## config.mk

```make
export PLATFORM = ihp-sg13g2
export DESIGN_NAME = cpu_sequencer
export DESIGN_NICKNAME = d
export VERILOG_FILES = /design/src/rtl/cpu_sequencer.sv
export SDC_FILE = /design/constraint.sdc
export NUM_CORES = 1
export LEC_CHECK = 0
export BUFFER_PORTS_ARGS = -buffer_cell sg13g2_buf_2
export CAP_MARGIN = 25
export CORE_MARGIN = 17
export CORE_UTILIZATION = 54
export DETAILED_ROUTE_END_ITERATION = 10
export PLACE_DENSITY = 0.82
export SYNTH_ARGS = -nofsm -noshare
export SYNTH_HDL_FRONTEND = slang
export SYNTH_SLANG_ARGS = --single-unit
```

## constraint.sdc

```tcl
create_clock -name clk -period 2.4 [get_ports clk]
set_input_delay 0.48 -clock clk [delete_from_list [all_inputs] [get_ports clk]]
set_output_delay 0.48 -clock clk [all_outputs]
set_load 0.02 [all_outputs]
```

## src/rtl/cpu_sequencer.sv

```systemverilog
// cpu_sequencer: multi-cycle control FSM for an RV32I data path.
// Handles the imem/dmem req/ack handshakes, decodes each instruction and
// drives the data path strobes. Every output is registered.
module cpu_sequencer #(
    parameter int unsigned ACK_TIMEOUT = 16,
    parameter int unsigned TMO_W       = 5
) (
    input  logic        clk,
    input  logic        rst,
    input  logic [31:0] instr,
    input  logic        imem_ack,
    input  logic        dmem_ack,
    input  logic        br_taken,
    output logic        imem_req,
    output logic        dmem_req,
    output logic        ir_we,
    output logic        pc_we,
    output logic        pc_src,
    output logic        reg_write,
    output logic        dm_write,
    output logic        wd_src,
    output logic [3:0]  alu_control,
    output logic [2:0]  imm_sel,
    output logic [2:0]  br_sel,
    output logic [2:0]  dm_sel,
    output logic [2:0]  store_sel,
    output logic        trap
);

    typedef enum logic [2:0] {FETCH, DECODE, EXEC, MEM, WB, TRAP} state_t;

    localparam logic [6:0] OPC_LUI    = 7'b0110111;
    localparam logic [6:0] OPC_AUIPC  = 7'b0010111;
    localparam logic [6:0] OPC_JAL    = 7'b1101111;
    localparam logic [6:0] OPC_JALR   = 7'b1100111;
    localparam logic [6:0] OPC_BRANCH = 7'b1100011;
    localparam logic [6:0] OPC_LOAD   = 7'b0000011;
    localparam logic [6:0] OPC_STORE  = 7'b0100011;
    localparam logic [6:0] OPC_OPIMM  = 7'b0010011;
    localparam logic [6:0] OPC_OP     = 7'b0110011;

    localparam logic [3:0] ALU_ADD = 4'd0, ALU_SUB = 4'd1, ALU_AND = 4'd2, ALU_OR   = 4'd3;
    localparam logic [3:0] ALU_XOR = 4'd4, ALU_SLL = 4'd5, ALU_SRL = 4'd6, ALU_SRA  = 4'd7;
    localparam logic [3:0] ALU_SLT = 4'd8, ALU_SLTU = 4'd9;

    localparam logic [2:0] IMM_I = 3'd0, IMM_S = 3'd1, IMM_B = 3'd2, IMM_U = 3'd3, IMM_J = 3'd4;

    state_t           state, state_n;
    logic [6:0]       ir_op, ir_op_n;
    logic [4:0]       ir_rd, ir_rd_n;
    logic [2:0]       ir_f3, ir_f3_n;
    logic             ir_b30, ir_b30_n;
    logic [TMO_W-1:0] tmo_cnt, tmo_cnt_n, tmo_inc;
    logic             tmo_hit;

    logic       imem_req_n, dmem_req_n, ir_we_n, pc_we_n, pc_src_n;
    logic       reg_write_n, dm_write_n, wd_src_n, trap_n;
    logic [3:0] alu_control_n;
    logic [2:0] imm_sel_n, f3_n;

    logic is_legal, is_branch, is_load, is_store, is_jump;

    // Immediate/register fields are decoded by the data path, not here.
    logic unused_instr_bits;
    assign unused_instr_bits = ^{instr[31], instr[29:15]};

    // Instruction class flags from the captured opcode
    always_comb begin
        is_branch = (ir_op == OPC_BRANCH);
        is_load   = (ir_op == OPC_LOAD);
        is_store  = (ir_op == OPC_STORE);
        is_jump   = (ir_op == OPC_JAL) || (ir_op == OPC_JALR);
        is_legal  = (ir_op == OPC_LUI)   || (ir_op == OPC_AUIPC) || is_jump || is_branch ||
                    is_load || is_store  || (ir_op == OPC_OPIMM) || (ir_op == OPC_OP);
        tmo_inc   = tmo_cnt + TMO_W'(1);
        tmo_hit   = (ACK_TIMEOUT != 0) && (tmo_inc == TMO_W'(ACK_TIMEOUT));
    end

    // Next-state and next-output logic; pulse strobes default low every cycle
    always_comb begin
        state_n       = state;
        ir_op_n       = ir_op;
        ir_rd_n       = ir_rd;
        ir_f3_n       = ir_f3;
        ir_b30_n      = ir_b30;
        tmo_cnt_n     = tmo_cnt;
        imem_req_n    = 1'b0;
        dmem_req_n    = 1'b0;
        ir_we_n       = 1'b0;
        pc_we_n       = 1'b0;
        pc_src_n      = 1'b0;
        reg_write_n   = 1'b0;
        dm_write_n    = 1'b0;
        trap_n        = 1'b0;
        wd_src_n      = wd_src;
        alu_control_n = alu_control;
        imm_sel_n     = imm_sel;
        f3_n          = br_sel;

        unique case (state)
            FETCH: begin
                if (!imem_req) begin
                    imem_req_n = 1'b1;
                    tmo_cnt_n  = '0;
                end else if (imem_ack) begin
                    ir_op_n   = instr[6:0];
                    ir_rd_n   = instr[11:7];
                    ir_f3_n   = instr[14:12];
                    ir_b30_n  = instr[30];
                    ir_we_n   = 1'b1;
                    tmo_cnt_n = '0;
                    state_n   = DECODE;
                end else if (tmo_hit) begin
                    trap_n  = 1'b1;
                    state_n = TRAP;
                end else begin
                    imem_req_n = 1'b1;
                    tmo_cnt_n  = tmo_inc;
                end
            end
            DECODE: begin
                f3_n     = ir_f3;
                wd_src_n = is_load;
                if (ir_op == OPC_OP || ir_op == OPC_OPIMM) begin
                    unique case (ir_f3)
                        3'b000:  alu_control_n = (ir_op == OPC_OP && ir_b30) ? ALU_SUB : ALU_ADD;
                        3'b001:  alu_control_n = ALU_SLL;
                        3'b010:  alu_control_n = ALU_SLT;
                        3'b011:  alu_control_n = ALU_SLTU;
                        3'b100:  alu_control_n = ALU_XOR;
                        3'b101:  alu_control_n = ir_b30 ? ALU_SRA : ALU_SRL;
                        3'b110:  alu_control_n = ALU_OR;
                        default: alu_control_n = ALU_AND;
                    endcase
                end else if (is_branch) begin
                    alu_control_n = ALU_SUB;
                end else begin
                    alu_control_n = ALU_ADD;
                end
                if (is_store)                                     imm_sel_n = IMM_S;
                else if (is_branch)                               imm_sel_n = IMM_B;
                else if (ir_op == OPC_LUI || ir_op == OPC_AUIPC)  imm_sel_n = IMM_U;
                else if (ir_op == OPC_JAL)                        imm_sel_n = IMM_J;
                else                                              imm_sel_n = IMM_I;
                if (is_legal) begin
                    state_n = EXEC;
                end else begin
                    trap_n  = 1'b1;
                    state_n = TRAP;
                end
            end
            EXEC: begin
                if (is_branch) begin
                    pc_we_n  = 1'b1;
                    pc_src_n = br_taken;
                    state_n  = FETCH;
                end else if (is_load || is_store) begin
                    dmem_req_n = 1'b1;
                    dm_write_n = is_store;
                    tmo_cnt_n  = '0;
                    state_n    = MEM;
                end else begin
                    state_n = WB;
                end
            end
            MEM: begin
                if (dmem_ack) begin
                    tmo_cnt_n = '0;
                    if (is_store) begin
                        pc_we_n = 1'b1;
                        state_n = FETCH;
                    end else begin
                        state_n = WB;
                    end
                end else if (tmo_hit) begin
                    trap_n  = 1'b1;
                    state_n = TRAP;
                end else begin
                    dmem_req_n = 1'b1;
                    dm_write_n = is_store;
                    tmo_cnt_n  = tmo_inc;
                end
            end
            WB: begin
                reg_write_n = (ir_rd != 5'd0);
                pc_we_n     = 1'b1;
                pc_src_n    = is_jump;
                state_n     = FETCH;
            end
            default: begin
                trap_n = 1'b1;
            end
        endcase
    end

    // State, captured instruction fields and registered outputs
    always_ff @(posedge clk) begin
        if (rst) begin
            state       <= FETCH;
            ir_op       <= '0;
            ir_rd       <= '0;
            ir_f3       <= '0;
            ir_b30      <= 1'b0;
            tmo_cnt     <= '0;
            imem_req    <= 1'b0;
            dmem_req    <= 1'b0;
            ir_we       <= 1'b0;
            pc_we       <= 1'b0;
            pc_src      <= 1'b0;
            reg_write   <= 1'b0;
            dm_write    <= 1'b0;
            wd_src      <= 1'b0;
            alu_control <= '0;
            imm_sel     <= '0;
            br_sel      <= '0;
            dm_sel      <= '0;
            store_sel   <= '0;
            trap        <= 1'b0;
        end else begin
            state       <= state_n;
            ir_op       <= ir_op_n;
            ir_rd       <= ir_rd_n;
            ir_f3       <= ir_f3_n;
            ir_b30      <= ir_b30_n;
            tmo_cnt     <= tmo_cnt_n;
            imem_req    <= imem_req_n;
            dmem_req    <= dmem_req_n;
            ir_we       <= ir_we_n;
            pc_we       <= pc_we_n;
            pc_src      <= pc_src_n;
            reg_write   <= reg_write_n;
            dm_write    <= dm_write_n;
            wd_src      <= wd_src_n;
            alu_control <= alu_control_n;
            imm_sel     <= imm_sel_n;
            br_sel      <= f3_n;
            dm_sel      <= f3_n;
            store_sel   <= f3_n;
            trap        <= trap_n;
        end
    end

endmodule
```

Yosys cells after proc, flatten, opt, wreduce, memory -nomap -nowiden
Cells that the tools add are included.
{ "word_totals": {"regBits": 43, "output_inout_bits": 25} }
{ "classes": {"add_sub_neg": 1, "n_eq_ne": 23, "n_mux": 50, "bitwise": 3, "reduce_logical": 23} }
{ "ops": {"columns": ["cell", "n"], "rows": [
  ["3-bit 2-to-1 mux", 12],
  ["5-bit 2-to-1 mux", 6],
  ["4-bit one-hot mux with 7 select lines", 1],
  ["1-bit 2-to-1 mux", 23],
  ["7-bit by 6-bit equality test with 1-bit output, second input constant", 3],
  ["7-bit equality test, second input constant", 3],
  ["3-bit one-hot mux with 5 select lines", 1],
  ["5-bit one-hot mux with 3 select lines", 1],
  ["7-bit by 5-bit equality test with 1-bit output, second input constant", 2],
  ["3-bit by 2-bit equality test with 1-bit output, second input constant", 4],
  ["3-bit equality test, second input constant", 4],
  ["1-bit logical OR", 10],
  ["5-bit nonzero test", 2],
  ["7-bit by 2-bit equality test with 1-bit output, second input constant", 1],
  ["3-bit by 1-bit equality test with 1-bit output, second input constant", 2],
  ["3-bit zero test", 2],
  ["2-bit inequality test, second input constant", 3],
  ["1-bit one-hot mux with 2 select lines", 3],
  ["3-bit AND reduction", 2],
  ["2-bit OR reduction", 3],
  ["5-bit by 1-bit adder with 5-bit output, second input constant", 1],
  ["5-bit equality test, second input constant", 1],
  ["4-bit 2-to-1 mux", 1],
  ["1-bit one-hot mux with 4 select lines", 1],
  ["other kinds (6)", 8]
]} }

Logic depth before layout (Yosys ltp)
Gate-level depths: netlist (run 1).
{ "logic_depth": {"ltp_word": 10, "depth_mapped": 7, "depth_no_buf": 5} }

Worst setup path after synthesis (run 1)
Ideal clock, no wire load.
{ "synth_timing": {"kind": "input -> register", "start": "input dmem_ack", "end": "register tmo_cnt[3]", "setup_ns": 0.138, "arrival_time_ns": 0.955, "required_ns": 2.262, "slack_ns": 1.308, "path_stages": 5, "n_path_buf": 0, "path_cell_list": "nand3b_1 inv_1 a22oi_1 nand2b_1 a221oi_1"} }
{ "synth_via": {"elab_chain_cells": 2} }
{ "synth_rtl": {"columns": ["element", "line_no", "rtl"], "rows": [
  ["start: declaration", "12", "input logic dmem_ack,"],
  ["5-bit 2-to-1 mux", "167", "if (dmem_ack) begin"],
  ["5-bit one-hot mux with 3 select lines", "100", "unique case (state)"],
  ["end signal: assignment", "225", "tmo_cnt <= tmo_cnt_n;"],
  ["end: declaration", "53", "logic [TMO_W-1:0] tmo_cnt, tmo_cnt_n, tmo_inc;"]
]} }
No other way between the ends.
A chain may end at the register's enable or synchronous reset.

Worst setup path in the final report (run 1)
{ "layout_timing": {"start": "register state[1]", "end": "register ir_op[6]"} }
{ "layout_via": {"elab_chain_cells": 2} }
{ "layout_rtl": {"columns": ["element", "line_no", "rtl"], "rows": [
  ["start: declaration", "48", "state_t state, state_n;"],
  ["start signal: assignment", "220", "state <= state_n;"],
  ["3-bit zero test", "100", null],
  ["3-bit AND reduction (no line)", null, null],
  ["end signal: assignment", "221", "ir_op <= ir_op_n;"],
  ["end: declaration", "49", "logic [6:0] ir_op, ir_op_n;"]
]} }
No other way between the ends.

==> flow_metrics.tcl, run 1 <==
set metrics [dict create \
    wl_per_cell_um 20.0 \
    synth_cells 265 \
    rsz0062_at_grt "false" \
    overflow 0 \
    synth_top_area_cell "dfrbpq_1" \
    end_kind "register" \
    clock_path_buffers 2 \
    synth-xor-area-share 0 \
    drv_fanout 0 \
    cts_made_buffers 9 \
    ys_top_cells_by_area "dfrbpq_1 (51%), nand2_1 (8.5%), a21oi_1 (7.7%), o21ai_1 (3.8%), nor2_1 (3.2%)" \
    cp_max_fo 8 \
    ctsResizeCount 0 \
    syn_avg_cell_area_um2 15.5 \
    cts_tree "done" \
    worstSetupStartpointType "register" \
    worstMarginPinSlew_ns 0.258 \
    layout_min_cycle_time_ns 1.39 \
    ant_nets 0 \
    drt_first_pass_iters 4 \
    holdPathStages 2 \
    r2r-end "ir_op[6]$_SDFFE_PP0P_" \
    setup_violations 0 \
    power_density_nw_per_um2 290 \
    synthMuxAreaShare 0.00442 \
    fp.dieW_um 121 \
    htreeDepth 3 \
    synth_commonest_cells "nand2_1 (48), dfrbpq_1 (43), a21oi_1 (35)" \
    start_util 0.569 \
    crit_required_ns 2.50 \
    grt_usage 0.0711 \
    yosys_warnings 1 \
    viasPerCell 5.56 \
    fin_nets 396 \
    synth-simple-area-share 0.256 \
    synth-main-ff-cell "dfrbpq_1" \
    syn-cell-area_um2 4110 \
    worstHoldEndpoint "tmo_cnt[4]$_SDFFE_PP0P_" \
    p_leak_uw 0.165 \
    vdd_drop_max_v 0.00302 \
    postCtsSetupRepairBufs 0 \
    clk_pin_slew_ns 0.04 \
    antenna_found_initial 0 \
    dieArea_um2 14700 \
    ys_ff_latch 43 \
    synth.most_common_cell "nand2_1" \
    reg2reg_from "state[1]$_SDFFE_PP0P_" \
    hold_violations 0 \
    area_growth_pct 19.1 \
    pin_count 62 \
    clock_latency_ns 0.23 \
    cts_root_buf "buf_4" \
    grt_pass1_wl_um 11700 \
    synth_top_cell_area_share 0.513 \
    cts-hold-fix-buffers 0 \
    vias 2013 \
    gp_congestion 0.484 \
    finalWirelength_um 7240 \
    cts_sinks 43 \
    io_buffers 45 \
    synth_comb_area_leader "simple AND/OR/NAND/NOR gates" \
    drc 0 \
    drt_iter0_drc 97 \
    yosysSeqAreaShare 0.513 \
    grt_pass1_vias 2056 \
    min_path_type "reg -> reg" \
    grt_max_degree 9 \
    ys_types 32 \
    taps 0 \
    drive_above_1_share 0.169 \
    core_um2 7220 \
    fmax_mhz 720 \
    fin_skew_ns 0.00457 \
    crit_type "reg -> reg" \
    slew_viol_final 0 \
    finalSetupTns_ns 0 \
    reg2reg_depth 7 \
    synth_compound_area_frac 0.161 \
    status "completed" \
    diodes 0 \
    cp-startpoint "state[1]$_SDFFE_PP0P_" \
    finalCritPeriodShare 0.579 \
    hpwl_um 5640 \
    die_y_um 121 \
    post-route-util 0.678 \
    max_slew_margin 0.897 \
    reg2reg_slack_ns 1.01 \
    n_fill_cell 370 \
    hp-start "tmo_cnt[4]$_SDFFE_PP0P_" \
    maxCapViolations 0 \
    rows 22 \
    arrival_ns 1.49 \
]
## critical path, stage by stage (launching register included)
cell and delay, ns:
dfrbpq_1 0.22, buf_1 0.15, nor3_2 0.18, and3_1 0.17, buf_1 0.16, buf_1 0.18, nand2_1 0.10, a21oi_1 0.10
## layer usage
metal	vias up	wire length [um]	global-route usage
Metal3	37	3300	0.110
Metal4	0	134	0
Metal2	891	3810	0.183
Metal1	1085	-	-
Metal5	-	0	0
## through the flow
| stage | setup WS [ns] | area, um^2 | total power (uW) | hold slack, ns | instances |
|---|---|---|---|---|---|
| floorplan | 1.31 | 4410 | 1100 | 0.259 | 307 |
| global placement | 1.05 | 4740 | 1120 | 0.276 | 348 |
| detailed placement | 1.05 | 4740 | 1130 | 0.288 | 348 |
| CTS | 1.00 | 4900 | 1430 | 0.298 | 362 |
| global route | 0.820 | 4900 | 1470 | 0.313 | 362 |
| finish | 1.01 | 4900 | 1420 | 0.299 | 362 |
## cell type report
| type | instances | area [um^2] | share of cell area |
|---|---|---|---|
| inverters | 13 | 70.8 | 0.0145 |
| repair buffers | 60 | 517 | 0.106 |
| tie cells | 43 | 312 | 0.0638 |
| clock buffers | 9 | 131 | 0.0267 |
| multi-input cells | 189 | 1730 | 0.354 |
| clock inverters | 5 | 27.2 | 0.00556 |
| flip-flops and latches | 43 | 2110 | 0.430 |
## cells in the final DEF, fill, tap and decap left out, types with 7 or more instances in the layout
cell,synthesis,layout
nand2_1,48,48
buf_2,5,45
dfrbpq_1,43,43
tiehi,1,43
a21oi_1,35,35
inv_1,13,18
nor2_1,18,18
o21ai_1,17,17
buf_1,10,15
buf_4,2,9
nor2b_1,8,8
nor3_1,8,8
a22oi_1,7,7
and2_1,7,7
## logic make-up after synthesis
kind of cell           count (synthesis)
and+or+nand+nor                      121
AOI/OAI and AO/OA                     67
DFF                                   43
buffers and inverters                 32
muxes                                  1
other                                  1
## power breakdown
group	switching (uW)	internal [uW]	total, uW
clock	160	144	303
combinational	65.4	39.2	105
sequential	14.6	997	1010
total	240	1180	1420
## flip-flops by register name (all words and copies together), names as in the netlist, 3 cells and up
register,flops
alu_control,4
imm_sel,3
ir_f3,3
ir_op,7
ir_rd,5
state,3
store_sel,3
tmo_cnt,5
## worst max path at each step
stage	endpoint	cells after the start
finish	ir_op[6]$_SDFFE_PP0P_	7
detailed placement	ir_op[4]$_SDFFE_PP0P_	6
global route	ir_op[6]$_SDFFE_PP0P_	7
floorplan	tmo_cnt[3]$_SDFFE_PP0P_	5
CTS	ir_op[6]$_SDFFE_PP0P_	7
global placement	alu_control[3]$_SDFFE_PP0P_	7
No activity file was read; power rests on OpenSTA's default activity.
==> run 2: changes to the inputs <==
--- a/config.mk
+++ b/config.mk
@@ -5,12 +5,13 @@
 export SDC_FILE = /design/constraint.sdc
 export NUM_CORES = 1
 export LEC_CHECK = 0
+export ABC_AREA = 1
 export BUFFER_PORTS_ARGS = -buffer_cell sg13g2_buf_2
 export CAP_MARGIN = 25
 export CORE_MARGIN = 17
-export CORE_UTILIZATION = 54
+export CORE_UTILIZATION = 53
 export DETAILED_ROUTE_END_ITERATION = 10
-export PLACE_DENSITY = 0.82
+export PLACE_DENSITY = 0.81
 export SYNTH_ARGS = -nofsm -noshare
 export SYNTH_HDL_FRONTEND = slang
 export SYNTH_SLANG_ARGS = --single-unit
==> constraint.sdc (replaced) <==
create_clock -name clk -period 1.3 [get_ports clk]
set_input_delay 0.26 -clock clk [delete_from_list [all_inputs] [get_ports clk]]
set_output_delay 0.26 -clock clk [all_outputs]
set_load 0.02 [all_outputs]
==> run 2 against run 1 <==
Global-route usage down 0.17 points. Highest routed layer unchanged. Non-clock buffer count up 5. Flip-flop and latch count unchanged. Wire length down 5.9%. Area after synthesis down 3.7%. Final cell count up 3.9%. Critical endpoint is now alu_control[3]$_SDFFE_PP0P_. Critical path depth unchanged. Critical path type unchanged. Die area down 1.4%.
==> flow_metrics.tcl, run 2 <==
set metrics [dict create \
    taps 0 \
    rows 22 \
    reg2reg_depth 7 \
    gp_congestion 0.482 \
    finalSetupTns_ns 0 \
    grt_pass1_vias 2008 \
    min_path_type "in -> reg" \
    drt_iter0_drc 62 \
    r2r-end "alu_control[3]$_SDFFE_PP0P_" \
    grt_usage 0.0694 \
    fmax_mhz 863 \
    synth_commonest_cells "dfrbpq_1 (43), a21oi_1 (38), nand2_1 (38)" \
    area_growth_pct 22.7 \
    die_y_um 120 \
    cts_tree "done" \
    n_fill_cell 355 \
    fp.dieW_um 120 \
    power_density_nw_per_um2 764 \
    drv_fanout 0 \
    cts_sinks 43 \
    viasPerCell 5.06 \
    vdd_drop_max_v 0.00896 \
    ys_top_cells_by_area "dfrbpq_1 (53%), a21oi_1 (8.7%), nand2_1 (7.0%), o21ai_1 (6.4%), nor2_1 (5.1%)" \
    ant_nets 0 \
    ys_ff_latch 43 \
    cts_made_buffers 9 \
    crit_type "reg -> reg" \
    yosys_warnings 1 \
    pin_count 62 \
    postCtsSetupRepairBufs 0 \
    synth_top_area_cell "dfrbpq_1" \
    layout_min_cycle_time_ns 1.16 \
    hold_violations 0 \
    mostFrequentLayoutCell "buf_2" \
    clk_pin_slew_ns 0.04 \
    power_frac_comb 0.240 \
    cp_slowest_stage_delay_ns 0.27 \
    overflow 0 \
    rsz0062_at_grt "false" \
    drt_first_pass_iters 4 \
    grt_max_degree 9 \
    drive_above_1_share 0.178 \
    cts-hold-fix-buffers 0 \
    hpwl_um 5480 \
    synth_top_cell_area_share 0.532 \
    finalCritPeriodShare 0.891 \
    drc 0 \
    holdWs_ns 0.194 \
    reg2reg_from "state[0]$_SDFFE_PP0P_" \
    clock_latency_ns 0.22 \
    stdcell_count 376 \
    ys_types 23 \
    hp-start "rst" \
    fin_ws_ns 0.141 \
    place_ws_ns 0.170 \
    ctsResizeCount 0 \
    grt_pass1_wl_um 11200 \
    pwr-share-clk 0.147 \
    fin_nets 410 \
    max_slew_margin 0.911 \
    htreeDepth 3 \
    dpl.cell_count 362 \
    synth.most_common_cell "dfrbpq_1" \
    io_buffers 45 \
    reg2reg_slack_ns 0.14 \
    worstMarginPinSlew_ns 0.224 \
    crit_chain "nand2_1, nor2_1, buf_1, nand2_1, nor2_1, a22oi_1, nor2_1" \
    cpMostUsedCell "nor2_1" \
    syn_avg_cell_area_um2 14.6 \
    syn-cell-area_um2 3960 \
    slew_viol_final 0 \
    wl_per_cell_um 18.1 \
    arrival_ns 1.26 \
    dieArea_um2 14500 \
    start_util 0.554 \
    largest_reg_flops 7 \
    fin_skew_ns 0.00340 \
    yosysSeqAreaShare 0.532 \
    cts_root_buf "buf_4" \
    core_um2 7150 \
    netSwitchingFraction 0.260 \
    crit_required_ns 1.40 \
    largestRegisters "ir_op x7, ir_rd x5, tmo_cnt x5" \
    synth-main-ff-cell "dfrbpq_1" \
    vias 1903 \
    p_sw_uw 965 \
    antenna_found_initial 0 \
    end_kind "register" \
    diodes 0 \
    p_int_uw 2740 \
    maxCapViolations 0 \
    holdPathStages 2 \
    setup_violations 0 \
    status "completed" \
    final_cell_mix "buf_2 (45), dfrbpq_1 (43), tiehi (43), inv_1 (39)" \
    worstHoldEndpoint "state[2]$_SDFFE_PP0P_" \
    regMostFlops "ir_op" \
    finalWirelength_um 6820 \
    p_leak_uw 0.166 \
    power_frac_seq 0.614 \
    clock_path_buffers 2 \
    synth_cells 271 \
    worstSetupStartpointType "register" \
    worst_path_max_delay_cell "dfrbpq_1" \
    cp_max_fo 7 \
]
-- run 2: cell count changes after synthesis, moves of 4 or more --
cell and change:
a21oi_2 +4, a221oi_1 -6, a22oi_1 -4, and2_1 -6
buf_1 +4, inv_1 +21, nand2_1 -10, nand3_1 +4
nor2_1 +10, nor2_2 +4, o21ai_1 +11
-- run 2: per-stage QoR --
step / instance area (um^2) / total power [uW] / util
floorplan: 4260 / 2880 / -
global placement: 4700 / 3150 / 0.657
detailed placement: 4700 / 3180 / 0.657
CTS: 4850 / 3730 / 0.679
global route: 4850 / 3910 / 0.679
finish: 4850 / 3710 / 0.679
-- run 2: power groups by stage --
stage / Clock [uW] / Combinational [uW] / Sequential [uW]
finish: 544 / 889 / 2280
global route: 615 / 995 / 2300
CTS: 565 / 885 / 2280
detailed placement: 0 / 881 / 2300
global placement: 0 / 860 / 2290
floorplan: 0 / 555 / 2330
-- run 2: worst max-delay path by stage --
stage / from / to / cells past startpoint
2_1_floorplan: state[2]$_SDFFE_PP0P_ / tmo_cnt[2]$_SDFFE_PP0P_ / 8
3_3_place_gp: state[2]$_SDFFE_PP0P_ / tmo_cnt[1]$_SDFFE_PP0P_ / 9
3_5_place_dp: state[2]$_SDFFE_PP0P_ / trap$_SDFF_PP0_ / 9
4_1_cts: state[0]$_SDFFE_PP0P_ / alu_control[0]$_SDFFE_PP0P_ / 6
5_1_grt: state[0]$_SDFFE_PP0P_ / alu_control[3]$_SDFFE_PP0P_ / 7
6_report: state[0]$_SDFFE_PP0P_ / alu_control[3]$_SDFFE_PP0P_ / 7
-- run 2: area by class of cell --
type | instances | area [um^2] | area share
clock buffer | 9 | 131 | 0.0269
multi-input combinational | 174 | 1510 | 0.312
clock inverter | 5 | 27.2 | 0.00561
timing repair buffer | 65 | 553 | 0.114
sequential | 43 | 2110 | 0.434
inverter | 37 | 210 | 0.0434
tie | 43 | 312 | 0.0643
-- run 2: cell families (layout without fill, tap and decap cells) --
family / Yosys count / count (layout) / share of synthesized area
compound gates: 73 / 73 / 0.174
simple gates: 99 / 99 / 0.201
xor+xnor: 2 / 2 / 0.00734
flops: 43 / 43 / 0.532
other cells: 1 / 43 / 0.00183
buf+inv: 53 / 116 / 0.0835
-- run 2: routing by layer --
metal	wire [um]	GRT usage
Metal5	0	0
Metal4	101	0
Metal3	2940	0.106
Metal2	3780	0.180
-- run 2: worst max-delay path, delay by kind of cell, from the launching register on --
| family | cells | cell delay [ns] |
|---|---|---|
| buffers and inverters | 1 | 0.17 |
| DFF | 1 | 0.27 |
| AOI/OAI and AO/OA | 1 | 0.06 |
| and+or+nand+nor | 5 | 0.53 |
==> run 3: changes to the inputs <==
==> constraint.sdc (replaced) <==
create_clock -name clk -period 1.3 [get_ports clk]
set_input_delay 0.13 -clock clk [delete_from_list [all_inputs] [get_ports clk]]
set_output_delay 0.13 -clock clk [all_outputs]
set_load 0.02 [all_outputs]
==> run 3 against run 2 <==
Via count is 0.26% higher. First-iteration DRC count unchanged. Maximum frequency fell by 0.64%. Register-to-register slack about the same. Sequential power about the same. Wire length is 0.23% lower. Largest power group unchanged.
==> flow_metrics.tcl, run 3 (synthesis gave the netlist of run 2 again) <==
set metrics [dict create \
    die_y_um 120 \
    crit_required_ns 1.40 \
    power_density_nw_per_um2 767 \
    power_frac_seq 0.612 \
    rows 22 \
    p_sw_uw 964 \
    finalSetupTns_ns 0 \
    drc 0 \
    cts-hold-fix-buffers 0 \
    crit_type "reg -> reg" \
    core_um2 7150 \
    dpl.cell_count 359 \
    ant_nets 0 \
    reg2reg_depth 8 \
    grt_usage 0.0698 \
    cts_tree "done" \
    fin_skew_ns 0.00599 \
    drt_iter0_drc 62 \
    place_ws_ns 0.133 \
    fmax_mhz 858 \
    reg2reg_from "state[2]$_SDFFE_PP0P_" \
    cts_made_buffers 9 \
    p_int_uw 2740 \
    area_growth_pct 22.1 \
    htreeDepth 3 \
    reg2reg_slack_ns 0.13 \
    start_util 0.554 \
    max_slew_margin 0.921 \
    vdd_drop_max_v 0.00873 \
    largest_reg_flops 7 \
    hold_violations 0 \
    n_fill_cell 396 \
    fp.dieW_um 120 \
    arrival_ns 1.27 \
    diodes 0 \
    hp-start "instr[8]" \
    grt_pass1_wl_um 11200 \
    worstMarginPinSlew_ns 0.198 \
    endpoint "tmo_cnt[2]$_SDFFE_PP0P_" \
    grt_pass1_vias 1962 \
    hpwl_um 5550 \
    wl_per_cell_um 18.2 \
    viasPerCell 5.12 \
    power_frac_comb 0.238 \
    largestRegisters "ir_op x7, ir_rd x5, tmo_cnt x5" \
    rsz0062_at_grt "false" \
    regMostFlops "ir_op" \
    antenna_found_initial 0 \
    clk_pin_slew_ns 0.05 \
    pwr-share-clk 0.150 \
    io_buffers 45 \
    maxCapViolations 0 \
    cp-startpoint "state[2]$_SDFFE_PP0P_" \
    end_kind "register" \
    drv_fanout 0 \
    mostFrequentLayoutCell "buf_2" \
    grt_max_degree 9 \
    cp_max_fo 6 \
    clock_path_buffers 2 \
    p_leak_uw 0.160 \
    r2r-end "tmo_cnt[2]$_SDFFE_PP0P_" \
    slew_viol_final 0 \
    fin_ws_ns 0.134 \
    finalCritPeriodShare 0.897 \
    finalWirelength_um 6800 \
    drt_first_pass_iters 4 \
    worstSetupStartpointType "register" \
    vias 1908 \
    netSwitchingFraction 0.260 \
    pin_count 62 \
    fin_nets 407 \
    drive_above_1_share 0.182 \
    min_path_type "in -> reg" \
    ctsResizeCount 0 \
    clock_latency_ns 0.23 \
    postCtsSetupRepairBufs 0 \
    taps 0 \
    final_cell_mix "buf_2 (46), dfrbpq_1 (43), tiehi (43), inv_1 (39)" \
    status "completed" \
    cts_sinks 43 \
    stdcell_count 373 \
    layout_min_cycle_time_ns 1.17 \
    gp_congestion 0.477 \
    setup_violations 0 \
    overflow 0 \
    cts_root_buf "buf_4" \
    dieArea_um2 14500 \
]
[run 3: cell count changes in the layout (fill, tap and decap cells not counted), sizes merged]
cell,change
buf,-3
[run 3: worst max-delay path, stage by stage, from the launching register on]
cell and delay, ns:
dfrbpq_1 0.25, inv_4 0.06, nand2_1 0.10, nor2_2 0.07
nand2_2 0.05, nand3_1 0.18, nor2_2 0.15, nand2_1 0.10
a21oi_2 0.07
[run 3: final cells by class]
type,instances,area (um^2),area share
clock inverter,5,27.2,0.00563
tie,43,312,0.0646
timing repair buffer,62,533,0.110
clock buffer,9,131,0.0270
inverter,37,210,0.0435
multi-input combinational,174,1510,0.313
sequential,43,2110,0.436
[run 3: routing by layer]
metal	vias up	global-route usage	routed length (um)	share of wire
Metal2	802	0.185	3700	0.54
Metal3	33	0.104	2880	0.42
Metal5	-	0	11	0.0016
Metal1	1071	-	-	-
Metal4	2	0	200	0.029
[run 3: power by group through the flow]
stage	Combinational, uW	Clock (uW)	Sequential, uW
after global placement	862	0	2290
after detailed placement	883	0	2290
after CTS	886	575	2270
after floorplan	555	0	2330
final	882	556	2270
after global routing	995	624	2290
[run 3: worst min path at each step]
| stage | to | slack, ns | cells after the start |
|---|---|---|---|
| 2_1_floorplan | pc_src$_SDFF_PP0_ | 0.26 | 2 |
| 3_3_place_gp | ir_rd[1]$_SDFFE_PP0P_ | 0.28 | 2 |
| 3_5_place_dp | ir_rd[1]$_SDFFE_PP0P_ | 0.28 | 2 |
| 4_1_cts | ir_rd[1]$_SDFFE_PP0P_ | 0.09 | 3 |
| 5_1_grt | ir_rd[2]$_SDFFE_PP0P_ | 0.07 | 3 |
| 6_report | ir_rd[1]$_SDFFE_PP0P_ | 0.1 | 3 |
[run 3: per-stage QoR]
stage / total power [uW] / area [um^2] / util / hold WS [ns]
after CTS: 3730 / 4830 / 0.676 / 0.0918
final: 3710 / 4830 / 0.676 / 0.100
after detailed placement: 3180 / 4680 / 0.654 / 0.283
after floorplan: 2880 / 4260 / - / 0.256
after global routing: 3910 / 4830 / 0.676 / 0.0746
after global placement: 3150 / 4680 / 0.654 / 0.277
